==> config.mk <==
export PLATFORM = ihp-sg13g2
export DESIGN_NAME = otter_intr_csr_flat
export DESIGN_NICKNAME = d
export VERILOG_FILES = /design/src/rtl/otter_intr_csr_if.sv /design/src/rtl/otter_intr_csr.sv /design/src/flat_wrapper.sv
export SDC_FILE = /design/constraint.sdc
export NUM_CORES = 1
export LEC_CHECK = 0
export ABC_CLOCK_PERIOD_IN_PS = 1400
export BUFFER_PORTS_ARGS = -buffer_cell sg13g2_buf_1
export CORE_MARGIN = 20
export CORE_UTILIZATION = 40
export CTS_CLUSTER_SIZE = 5
export DETAILED_ROUTE_END_ITERATION = 8
export PLACE_DENSITY = 0.66
export SLEW_MARGIN = 20
export SYNTH_ARGS = -nofsm -noshare
export SYNTH_HDL_FRONTEND = slang
export SYNTH_SLANG_ARGS = --single-unit
==> constraint.sdc <==
create_clock -name clk -period 1.4 [get_ports clk]
set_input_delay 0.35 -clock clk [delete_from_list [all_inputs] [get_ports clk]]
set_output_delay 0.35 -clock clk [all_outputs]
set_load 0.01 [all_outputs]
==> src/rtl/otter_intr_csr_if.sv <==
`default_nettype none
// +----------------------------------------------------------------------------+
// | otter_intr_csr_if                                                          |
// | Bundle between the OTTER control unit/datapath and the interrupt CSR unit. |
// | Revision: 1.0                                                              |
// +----------------------------------------------------------------------------+
interface otter_intr_csr_if;
  logic        intr_ext;
  logic        pc_we;
  logic        csr_WE;
  logic        mret_exec;
  logic        intr_taken;
  logic [11:0] csr_addr;
  logic [31:0] wd;
  logic [31:0] pc;
  logic        intr;
  logic [31:0] rd;
  logic [31:0] mtvec;
  logic [31:0] mepc;
  logic        mie;

  modport master (
    output intr_ext, pc_we, csr_WE, mret_exec, intr_taken, csr_addr, wd, pc,
    input  intr, rd, mtvec, mepc, mie
  );

  modport slave (
    input  intr_ext, pc_we, csr_WE, mret_exec, intr_taken, csr_addr, wd, pc,
    output intr, rd, mtvec, mepc, mie
  );
endinterface
`default_nettype wire

==> src/rtl/otter_intr_csr.sv <==
`default_nettype none
// +----------------------------------------------------------------------------+
// | otter_intr_csr                                                             |
// | External interrupt sync/edge/pending logic plus mstatus/mtvec/mepc/mcause. |
// | Revision: 1.0                                                              |
// +----------------------------------------------------------------------------+
module otter_intr_csr #(
  parameter int          SYNC_STAGES = 2,
  parameter logic [31:0] MTVEC_RST   = 32'h0000_0000,
  parameter logic [31:0] MCAUSE_EXT  = 32'h8000_000B
) (
  input  wire                    clk,
  input  wire                    RST,
  otter_intr_csr_if.slave        bus
);

  localparam logic [11:0] C_ADDR_MSTATUS = 12'h300;
  localparam logic [11:0] C_ADDR_MTVEC   = 12'h305;
  localparam logic [11:0] C_ADDR_MEPC    = 12'h341;
  localparam logic [11:0] C_ADDR_MCAUSE  = 12'h342;

  logic [SYNC_STAGES-1:0] r_sync;
  logic                   r_prev;
  logic                   r_pending;
  logic                   r_mie;
  logic                   r_mpie;
  logic [31:0]            r_mtvec;
  logic [31:0]            r_mepc;
  logic [31:0]            r_mcause;

  logic                   w_edge;
  logic                   w_mret;
  logic                   w_csr_wr;
  logic [31:0]            w_rd;

  assign w_edge   = r_sync[SYNC_STAGES-1] & ~r_prev;
  assign w_mret   = bus.pc_we & bus.mret_exec;
  assign w_csr_wr = bus.pc_we & bus.csr_WE;

  always_ff @(posedge clk) begin
    if (RST) begin
      r_sync    <= '0;
      r_prev    <= 1'b0;
      r_pending <= 1'b0;
      r_mie     <= 1'b0;
      r_mpie    <= 1'b0;
      r_mtvec   <= MTVEC_RST;
      r_mepc    <= 32'h0;
      r_mcause  <= 32'h0;
    end else begin
      r_sync <= {r_sync[SYNC_STAGES-2:0], bus.intr_ext};
      r_prev <= r_sync[SYNC_STAGES-1];

      // A fresh edge beats the acknowledge so it is not lost
      if (w_edge) begin
        r_pending <= 1'b1;
      end else if (bus.intr_taken) begin
        r_pending <= 1'b0;
      end

      if (bus.intr_taken) begin
        r_mepc   <= bus.pc;
        r_mpie   <= r_mie;
        r_mie    <= 1'b0;
        r_mcause <= MCAUSE_EXT;
      end else if (w_mret) begin
        r_mie  <= r_mpie;
        r_mpie <= 1'b1;
      end else if (w_csr_wr) begin
        case (bus.csr_addr)
          C_ADDR_MSTATUS: begin
            r_mie  <= bus.wd[3];
            r_mpie <= bus.wd[7];
          end
          C_ADDR_MTVEC:  r_mtvec  <= bus.wd;
          C_ADDR_MEPC:   r_mepc   <= bus.wd;
          C_ADDR_MCAUSE: r_mcause <= bus.wd;
          default: ;
        endcase
      end
    end
  end

  always_comb begin
    w_rd = 32'h0;
    case (bus.csr_addr)
      C_ADDR_MSTATUS: w_rd = {24'h0, r_mpie, 3'b000, r_mie, 3'b000};
      C_ADDR_MTVEC:   w_rd = r_mtvec;
      C_ADDR_MEPC:    w_rd = r_mepc;
      C_ADDR_MCAUSE:  w_rd = r_mcause;
      default:        w_rd = 32'h0;
    endcase
  end

  assign bus.intr  = r_pending & r_mie;
  assign bus.rd    = w_rd;
  assign bus.mtvec = r_mtvec;
  assign bus.mepc  = r_mepc;
  assign bus.mie   = r_mie;

endmodule
`default_nettype wire

==> src/flat_wrapper.sv <==
// flat-port wrapper written by rule: the top's interface ports become plain ports
module otter_intr_csr_flat 
#(
  parameter int          SYNC_STAGES = 2,
  parameter logic [31:0] MTVEC_RST   = 32'h0000_0000,
  parameter logic [31:0] MCAUSE_EXT  = 32'h8000_000B
)
  (clk, RST, bus_intr_ext, bus_pc_we, bus_csr_WE, bus_mret_exec, bus_intr_taken, bus_csr_addr, bus_wd, bus_pc, bus_intr, bus_rd, bus_mtvec, bus_mepc, bus_mie);
  otter_intr_csr_if bus_i ();
  input  wire clk;
  input  wire RST;
  input wire logic [$bits(bus_i.intr_ext)-1:0] bus_intr_ext;
  input wire logic [$bits(bus_i.pc_we)-1:0] bus_pc_we;
  input wire logic [$bits(bus_i.csr_WE)-1:0] bus_csr_WE;
  input wire logic [$bits(bus_i.mret_exec)-1:0] bus_mret_exec;
  input wire logic [$bits(bus_i.intr_taken)-1:0] bus_intr_taken;
  input wire logic [$bits(bus_i.csr_addr)-1:0] bus_csr_addr;
  input wire logic [$bits(bus_i.wd)-1:0] bus_wd;
  input wire logic [$bits(bus_i.pc)-1:0] bus_pc;
  output wire logic [$bits(bus_i.intr)-1:0] bus_intr;
  output wire logic [$bits(bus_i.rd)-1:0] bus_rd;
  output wire logic [$bits(bus_i.mtvec)-1:0] bus_mtvec;
  output wire logic [$bits(bus_i.mepc)-1:0] bus_mepc;
  output wire logic [$bits(bus_i.mie)-1:0] bus_mie;
  assign bus_i.intr_ext = bus_intr_ext;
  assign bus_i.pc_we = bus_pc_we;
  assign bus_i.csr_WE = bus_csr_WE;
  assign bus_i.mret_exec = bus_mret_exec;
  assign bus_i.intr_taken = bus_intr_taken;
  assign bus_i.csr_addr = bus_csr_addr;
  assign bus_i.wd = bus_wd;
  assign bus_i.pc = bus_pc;
  assign bus_intr = bus_i.intr;
  assign bus_rd = bus_i.rd;
  assign bus_mtvec = bus_i.mtvec;
  assign bus_mepc = bus_i.mepc;
  assign bus_mie = bus_i.mie;
  otter_intr_csr #(.SYNC_STAGES(SYNC_STAGES), .MTVEC_RST(MTVEC_RST), .MCAUSE_EXT(MCAUSE_EXT)) u_core (.clk(clk), .RST(RST), .bus(bus_i));
endmodule
# Yosys cells after proc, flatten, opt, wreduce, memory -nomap -nowiden
# Index checks and enable logic that the tools add are counted.
[totals]
output_inout_bits = 98
elab_cells = 54
inputBits = 83
reg_bits = 102
[classes]
n_eq_ne = 5
bitwise_logic = 7
muxes = 18
n_reduce_logical = 15
[op_table]
columns = ["operator", "count"]
rows = [
  ["$mux W32", 8],
  ["$pmux W32 S4", 1],
  ["$eq A12 B10 Y1 const B", 4],
  ["$reduce_bool A2 Y1", 6],
  ["$mux W1", 9],
  ["$reduce_and A3 Y1", 3],
  ["$reduce_bool A3 Y1", 2],
  ["$and A1 B1 Y1", 4],
  ["$reduce_and A2 Y1", 2],
  ["$reduce_and A4 Y1", 1],
  ["$not A1 Y1", 3],
  ["$ne A2 B2 Y1 const B", 1],
  ["$reduce_or A2 Y1", 1],
]

# Depth between registers and ports, before layout
# Gate-level depths: netlist of the first run.
[depth]
depth_word = 5
mapped_depth = 7
mapped_depth_nobuf = 4

# Worst setup path after synthesis of the first run
# Ideal clock, no wire load.
[synth_timing]
path_type = "input-to-output"
startpoint = "input bus_csr_addr[4]"
endpoint = "output bus_rd[0]"
path_slack_ns = -0.084
stages = 6
arrival_ns = 1.134
cell_sequence = "or4_1 -> buf_1 -> nor4_2 -> buf_1 -> nand3_1 -> nand3_1"
[synth_via]
elab_chain_cells = 2
[synth_rtl]
columns = ["item", "line", "rtl"]
rows = [
  ["start: declaration", "flat_wrapper.sv:17", "input wire logic [$bits(bus_i.csr_addr)-1:0] bus_csr_addr;"],
  ["$eq A12 B10 Y1", "otter_intr_csr.sv:86", "case (bus.csr_addr)"],
  ["$pmux W32 S4 *", "otter_intr_csr.sv:86", ""],
  ["end: declaration", "flat_wrapper.sv:21", "output wire logic [$bits(bus_i.rd)-1:0] bus_rd;"],
]
# Mark *: on every way between the ends. The rest lies on a longest branch, timed or not.

# Worst setup path in the final report of the first run
[layout_timing]
startpoint = "input bus_csr_addr[3]"
endpoint = "output bus_rd[4]"
# The elaborated chain is that of the path after synthesis.

==> impl_metrics.yaml, run 1 <==
clock_network:
  cts_made_buffers: 17
  clkTransAtPathRegs_ns: 0.03
  clock_latency_ns: 0.30
  htreeDepth: 4
  numClockSinks: 102
  cts_tree: "built"
  cts_root_buf: "buf_8"
  cts_buffer_depth: 2
sta:
  finalHoldViolations: 0
  holdWs_ns: 0.195
  fin_crit_sh_pct: 122
  layout_setup_ws_ns: -0.307
  rsz0062_at_grt: "yes"
  skew_ns: 0.000815
  drv_slew: 0
  clock.fmax_ghz: 0.586
  relSlewSlack_pct: 90.4
  setup_tns_ns: -8.85
  setup_viol: 35
  drv_fanout: 1
  tightestPinTransition_ns: 0.239
  finalCriticalPeriod_ns: 1.71
critical_path:
  crit_arrival_ns: 1.36
  r2r-start: "u_core.bus.mie"
  regToRegEndpoint: "u_core.r_mpie"
  start_kind: "input pin"
  cp_max_fo: 5
  worstPathRequired_ns: 1.05
  worstSetupEndpointType: "output port"
  crit_type: "in2out"
  reg2reg_slack_ns: 0.82
  r2r.worst_path.cells: 2
logic_synthesis:
  synthesis.area_um2: 10700
  synth-seq-area-share_pct: 46.6
  yosys_warnings: 1
  synthCells: 713
  synth_cell_types: 28
  synth-seq-cells: 102
  synth_area_per_cell_um2: 15.0
floorplan:
  initial_utilization_pct: 41.4
  dieArea_um2: 41500
  n_tap_cell: 0
  die_w_um: 204
  boundaryPins: 181
  row_count: 42
  core_area_um2: 25900
  die_h_um: 204
grt:
  antenna_found_initial: 0
  grtUsageTotal_pct: 10.3
  gr-total-overflow: 0
  grt_pass1_vias: 6768
  grt_pass1_wl_um: 48500
  grt_max_degree: 17
worst_hold_path:
  min_path_type: "in2reg"
  hold_end: "u_core.r_sync[0]"
  hp-start: "bus_intr_ext"
  min_path_cells: 2
finish:
  final_common_cell: "buf_1"
  final_util_pct: 60.2
  antenna_cells: 0
  final_cell_mix: "238 x buf_1, 169 x nand3_1, 102 x dfrbpq_1, 102 x tiehi, 97 x o21ai_1"
  final_nets: 1204
  drive_gt1_share_pct: 14.9
  syn2layout_area_growth_pct: 45.6
  instances_no_fill: 1129
route:
  wirelength_um: 32300
  first_pass_iters: 5
  drc_errors: 0
  num_vias: 6665
  drt_iter0_markers: 322
  wl_per_cell_um: 28.6
  via_per_inst: 5.90
  ant_nets: 0
placed_design:
  pre_cts_ws_ns: -0.376
  numPortBuffers: 180
  hpwl_um: 26200
  place_congestion: 0.567
  placedCellCount: 1085
power_and_ir_drop:
  ir_worst_vdd_uv: 5750
  power.leakage_uw: 0.750
  cellPowerDensity_nw_per_um2: 460
run:
  maxCapViolations: 0
outcome:
  violations: "fanout limit, setup timing"
  status: "finished, violations left"
registers in the layout, summed over array words and instances (netlist names):
register and count:
u_core.r_sync 2, u_core.r_pending 1, u_core.r_mpie 1, u_core.bus.mtvec 32, u_core.r_prev 1, u_core.bus.mepc 32, u_core.bus.mie 1, u_core.r_mcause 32
power breakdown:
group / internal [uW] / total [uW] / switching [uW]
clock: 1730 / 2630 / 900
combinational: 198 / 480 / 282
sequential: 4030 / 4060 / 35.6
total: 5960 / 7180 / 1220
per-layer routing:
| metal | wire length [um] | GRT usage, % | vias up |
|---|---|---|---|
| Metal1 | - | - | 3428 |
| Metal2 | 16400 | 24.9 | 3035 |
| Metal3 | 14900 | 17.0 | 198 |
| Metal4 | 986 | 0 | 4 |
| Metal5 | 53 | 0 | - |
cell families (layout without fill, tap and decap cells):
logic type	Yosys count	count (layout)	share of synthesized area, %
buffers and inverters	95	410	7.48
AND/OR/NAND/NOR	328	328	28.8
AO/OA/AOI/OAI	187	187	17.0
other	1	102	0.0677
flip-flops	102	102	46.6
synth_stat cells, drive strengths merged:
library cell  number  area (um2)
a21oi             65         590
a221oi            22         319
a22oi              3        32.5
and2              13         118
and3               2        25.4
buf               89         769
dfrbpq           102        5000
inv                6        32.7
nand2             17         127
nand2b            23         220
nand3            169        1530
nand3b             2        25.4
nand4             44         479
nor2              26         189
nor2b              3        27.2
nor3               8        72.6
nor4               9         142
o21ai             97         880
or2                8        72.6
or4                4        61.7
tiehi              1        7.26
through the flow:
| stage | total power, uW | area [um2] |
|---|---|---|
| floorplan | 4300 | 11500 |
| global placement | 4540 | 14300 |
| detailed placement | 4550 | 14300 |
| CTS | 7200 | 15400 |
| global route | 7370 | 15600 |
| finish | 7180 | 15600 |
what timing repair did:
| item | CTS | global route |
|---|---|---|
| setup endpoints to repair | 32 | 43 |
| pin swaps | 30 | 5 |
| setup buffers | 6 | 11 |
| hold buffers | 0 | 0 |
| endpoints found under the hold margin | 0 | 0 |
| gates resized for setup | 53 | 9 |
area by class of cell:
type | instances | area (um2)
clock inverters | 10 | 54.4
fillers | 1437 | 10300
inverters | 6 | 32.7
multi-input cells | 515 | 4920
flip-flops and latches | 102 | 5000
clock buffers | 17 | 749
repair buffers | 377 | 4110
tie cells | 102 | 740
critical path, cell delays in order:
cell and delay (ns):
buf_16 0.06, or4_1 0.26, nor4_2 0.17, buf_4 0.18
buf_8 0.09, nand3_1 0.09, nand3_1 0.07, buf_2 0.09
worst max-delay path by stage:
stage / startpoint / end / slack (ns) / cells past startpoint
6_report: bus_csr_addr[3] / bus_rd[4] / -0.31 / 8
5_1_grt: bus_csr_addr[3] / bus_rd[16] / -0.37 / 8
4_1_cts: bus_csr_addr[3] / bus_rd[16] / -0.28 / 8
3_5_place_dp: bus_csr_addr[4] / bus_rd[4] / -0.38 / 8
3_3_place_gp: bus_csr_addr[4] / bus_rd[4] / -0.35 / 8
2_1_floorplan: bus_csr_addr[4] / bus_rd[0] / -0.03 / 6
Power figures use the tool's default switching activity.
==> inputs of run 2 (changes only) <==
- CTS_BUF_LIST: unset -> sg13g2_buf_4
==> run 2 against run 1 <==
The flow still finishes with violations (fanout limit, setup timing). Critical path depth rose by 1. Setup slack improved by 0.036 ns. Die area did not move. Sequential power barely moved. Sequential share of layout area rose by 1.1 points.
==> impl_metrics.yaml, run 2 (synthesis results as in run 1) <==
clock_network:
  clkTransAtPathRegs_ns: 0.05
  cts_tree: "built"
  hold_buffers: 0
  numClockSinks: 102
  cts_root_buf: "buf_4"
  cts_buffer_depth: 2
  clock_latency_ns: 0.32
  cts_made_buffers: 17
  htreeDepth: 4
power_and_ir_drop:
  p_comb_share_pct: 8.5
  ir_worst_vdd_uv: 7090
  finalPower_uw: 5670
  clkPwrFrac_pct: 20.3
  cellPowerDensity_nw_per_um2: 375
  p_int_uw: 4670
  power_switching_uw: 998
  switching_share_pct: 17.6
  pwr-share-seq_pct: 71.3
  power.leakage_uw: 0.763
route:
  first_pass_iters: 4
  wl_metal4_um: 838
  drc_errors: 0
  metal2Wirelength_um: 16300
  num_vias: 6598
  wirelength_um: 32100
  ant_nets: 0
  route.metal3.wl_um: 14900
  via_per_inst: 5.86
  wl_per_cell_um: 28.5
  highest_layer: "Metal5"
  drt_iter0_markers: 319
critical_path:
  start_kind: "input pin"
  cpPeakStageDelay_ns: 0.25
  crit_arrival_ns: 1.32
  critPathTopFamily: "simple AND/OR/NAND/NOR gates"
  cpMaxStageDelayCell: "or4_1"
  path_cells: "buf_16 -> or4_1 -> nor4_2 -> buf_2 -> buf_8 -> buf_8 -> nand3_1 -> nand3_1 -> buf_2"
  crit_type: "in2out"
  cp_max_fo: 5
  worstSetupEndpointType: "output port"
  critPathBufInv: 5
  worstPathRequired_ns: 1.05
sta:
  setup_tns_ns: -7.44
  drv_slew: 0
  finalCriticalPeriod_ns: 1.67
  skew_ns: 0.00502
  relSlewSlack_pct: 90.9
  fin_crit_sh_pct: 119
  finalHoldViolations: 0
  drv_fanout: 1
  layout_setup_ws_ns: -0.272
  tightestPinTransition_ns: 0.229
  clock.fmax_ghz: 0.598
  rsz0062_at_grt: "yes"
  setup_viol: 32
grt:
  grtUsageTotal_pct: 10.2
  grt_max_degree: 17
  antenna_found_initial: 0
  grt_pass1_wl_um: 48300
  grt_pass1_vias: 6759
  gr-total-overflow: 0
outcome:
  violations: "fanout limit, setup timing"
  status: "finished, violations left"
finish:
  syn2layout_area_growth_pct: 40.9
  instances_no_fill: 1125
  drive_gt1_share_pct: 15.1
  final_common_cell: "buf_1"
  final_nets: 1200
  final_cell_mix: "232 x buf_1, 169 x nand3_1, 102 x dfrbpq_1, 102 x tiehi, 97 x o21ai_1"
  antenna_cells: 0
floorplan:
  die_h_um: 204
  boundaryPins: 181
  core_area_um2: 25900
  n_tap_cell: 0
  dieArea_um2: 41500
  initial_utilization_pct: 41.4
  row_count: 42
  die_w_um: 204
run:
  maxCapViolations: 0
placed_design:
  numPortBuffers: 180
  place_congestion: 0.567
  placedCellCount: 1085
  hpwl_um: 26200
worst_hold_path:
  min_path_type: "in2reg"
[run 2: routing by layer]
layer	track usage [%]	up-vias
Metal1	-	3415
Metal2	24.6	3022
Metal3	16.9	157
Metal4	0.191	4
Metal5	0	-
[run 2: through the flow]
step	worst slack [ns]	util, %	instance area (um2)	hold WS, ns
2_1_floorplan	-0.0302	-	11500	0.246
3_5_place_dp	-0.376	55.1	14300	0.253
5_1_grt	-0.339	58.3	15100	0.138
4_1_cts	-0.290	57.5	14900	0.163
6_report	-0.272	58.3	15100	0.180
3_3_place_gp	-0.346	55.1	14300	0.249
[run 2: power groups by stage]
stage	sequential, uW	combinational [uW]	clock (uW)
3_3_place_gp	4100	447	0
6_report	4040	480	1150
5_1_grt	4040	529	1280
2_1_floorplan	4100	201	0
4_1_cts	4040	469	1160
3_5_place_dp	4100	453	0
[run 2: worst paths after layout]
path                                       start          endpoint  slack (ns)  cells past startpoint
worst max-delay path             bus_csr_addr[3]         bus_rd[4]       -0.27                      9
worst min-delay path                bus_intr_ext  u_core.r_sync[0]        0.18                      2
worst max register to register    u_core.bus.mie     u_core.r_mpie        0.80                      2
worst min register to register  u_core.r_sync[0]  u_core.r_sync[1]        0.26                      1
[run 2: timing repair]
item                       CTS  global route
pin swaps                   21             6
setup endpoints to repair   32            35
resized for setup           52            14
setup buffers                4             9
[run 2: layout make-up]
| class | instances | area, um2 |
|---|---|---|
| fillers | 1480 | 10800 |
| flip-flops and latches | 102 | 5000 |
| clock inverters | 10 | 54.4 |
| repair buffers | 373 | 4120 |
| multi-input cells | 515 | 4920 |
| tie cells | 102 | 740 |
| inverters | 6 | 32.7 |
| clock buffers | 17 | 247 |
[run 2: worst register-to-register path, delay by kind of cell (launching register included)]
kind,cells,stage delay (ns)
AO/OA/AOI/OAI,1,0.15
buffers and inverters,1,0.06
flip-flops,1,0.24
==> inputs of run 3 (changes only) <==
- CORE_UTILIZATION: 40 -> 50
- PLACE_DENSITY: 0.66 -> 0.8
==> run 3 against run 2 <==
The run still ends with fanout limit, setup timing unresolved. Sequential share of layout area up 0.22 points. First-iteration DRC count grew 55%. Clock power is essentially flat. Combinational power grew 2%. Die area shrank 16%. Power hardly changed. Critical endpoint is now bus_rd[6]. Largest power group unchanged. Highest routed layer unchanged.
==> impl_metrics.yaml, run 3 (synthesis results as in run 1) <==
finish:
  fillerInstances: 996
  final_nets: 1206
  drive_gt1_share_pct: 15.9
  instances_no_fill: 1131
  final_util_pct: 71.6
  antenna_cells: 0
  final-seq-area_um2: 5000
  final_common_cell: "buf_1"
  final_cell_mix: "228 x buf_1, 169 x nand3_1, 102 x dfrbpq_1, 102 x tiehi, 97 x o21ai_1"
  multi_input_area_um2: 4920
  syn2layout_area_growth_pct: 40.0
sta:
  drv_slew: 0
  tightestPinTransition_ns: 0.275
  clock.fmax_ghz: 0.580
  rsz0062_at_grt: "yes"
  layout_setup_ws_ns: -0.324
  fin_crit_sh_pct: 123
  setup_tns_ns: -9.49
  skew_ns: 0.00226
  finalHoldViolations: 0
  finalCriticalPeriod_ns: 1.72
  drv_fanout: 1
  setup_viol: 42
  relSlewSlack_pct: 89.0
route:
  via_per_inst: 6.37
  drt_iter0_markers: 495
  wl_per_cell_um: 29.0
  ant_nets: 0
  wirelength_um: 32700
  drc_errors: 0
  first_pass_iters: 5
  num_vias: 7209
critical_path:
  endpoint: "bus_rd[6]"
  worstPathRequired_ns: 1.05
  cp-startpoint: "bus_csr_addr[3]"
  cp_max_fo: 4
  crit_arrival_ns: 1.37
  crit_type: "in2out"
  reg2reg_slack_ns: 0.79
  r2r.worst_path.cells: 3
  r2r-start: "u_core.bus.mepc[13]"
  worstSetupEndpointType: "output port"
  start_kind: "input pin"
  regToRegEndpoint: "u_core.bus.mepc[13]"
clock_network:
  clkTransAtPathRegs_ns: 0.05
  cts_made_buffers: 17
  htreeDepth: 4
  cts_tree: "built"
  numClockSinks: 102
  cts_root_buf: "buf_4"
  clock_latency_ns: 0.29
  cts_buffer_depth: 2
placed_design:
  placedCellCount: 1090
  hpwl_um: 25700
  numPortBuffers: 180
  place_congestion: 0.548
grt:
  grt_pass1_wl_um: 48100
  grt_pass1_vias: 6904
  antenna_found_initial: 0
  grt_max_degree: 17
  grtUsageTotal_pct: 12.3
  gr-total-overflow: 0
run:
  maxCapViolations: 0
worst_hold_path:
  min_path_type: "in2reg"
floorplan:
  n_tap_cell: 0
  dieArea_um2: 34800
  die_w_um: 186
  initial_utilization_pct: 51.1
  die_h_um: 186
  row_count: 38
  boundaryPins: 181
  core_area_um2: 21000
outcome:
  violations: "fanout limit, setup timing"
  status: "finished, violations left"
power_and_ir_drop:
  power.leakage_uw: 0.480
  cellPowerDensity_nw_per_um2: 378
  ir_worst_vdd_uv: 24100
-- run 3: cell count changes in the layout (fill, tap and decap cells not counted) --
cell    before  now
buf_1      232  228
buf_16      11    4
buf_2       63   75
buf_4       41   39
buf_8       43   50
-- run 3: worst min-delay path by stage --
stage                           from          endpoint  slack [ns]  cells past startpoint
detailed placement  u_core.r_sync[0]  u_core.r_sync[1]        0.26                      1
floorplan           u_core.r_sync[0]  u_core.r_sync[1]        0.25                      1
global placement    u_core.r_sync[0]  u_core.r_sync[1]        0.25                      1
CTS                     bus_intr_ext  u_core.r_sync[0]        0.18                      2
global route            bus_intr_ext  u_core.r_sync[0]        0.16                      2
finish                  bus_intr_ext  u_core.r_sync[0]        0.20                      2
-- run 3: routing by layer --
layer / wire length [um] / share of wire, % / global-route usage (%) / up-vias
Metal1: - / - / - / 3424
Metal2: 15900 / 49 / 30.5 / 3349
Metal3: 14100 / 43 / 19.2 / 428
Metal4: 2640 / 8.1 / 0.614 / 8
Metal5: 71 / 0.22 / 0 / -
-- run 3: final cells by class --
cell class	instances	share of cell area (%)
inverter	6	0.218
clock inverter	10	0.363
sequential	102	33.3
multi-input combinational	515	32.8
timing repair buffer	379	26.8
clock buffer	17	1.64
tie	102	4.93
-- run 3: stage by stage --
step                      hold slack (ns)  total power [uW]  cell area, um2  setup WS (ns)
after global routing                0.162              5820           15000         -0.375
after detailed placement            0.259              4550           14100         -0.356
final                               0.198              5670           15000         -0.324
after global placement              0.252              4540           14100         -0.325
after CTS                           0.183              5650           14800         -0.290
after floorplan                     0.246              4300           11500        -0.0302
-- run 3: power breakdown --
group / total (uW) / switching, uW / internal [uW]
Sequential: 4040 / 35.6 / 4000
Combinational: 490 / 289 / 201
Clock: 1140 / 672 / 467
-- run 3: critical path, cell delays in order --
cell and delay, ns:
buf_16 0.06, or4_1 0.24, nor4_2 0.22, buf_2 0.16, buf_8 0.09, nand3_1 0.07, nand3_1 0.08, buf_2 0.10
-- run 3: timing repair --
item	CTS	global route
setup buffers	13	7
hold buffers	0	0
gates resized for setup	70	20
setup endpoints to repair	42	60
pin swaps	47	37
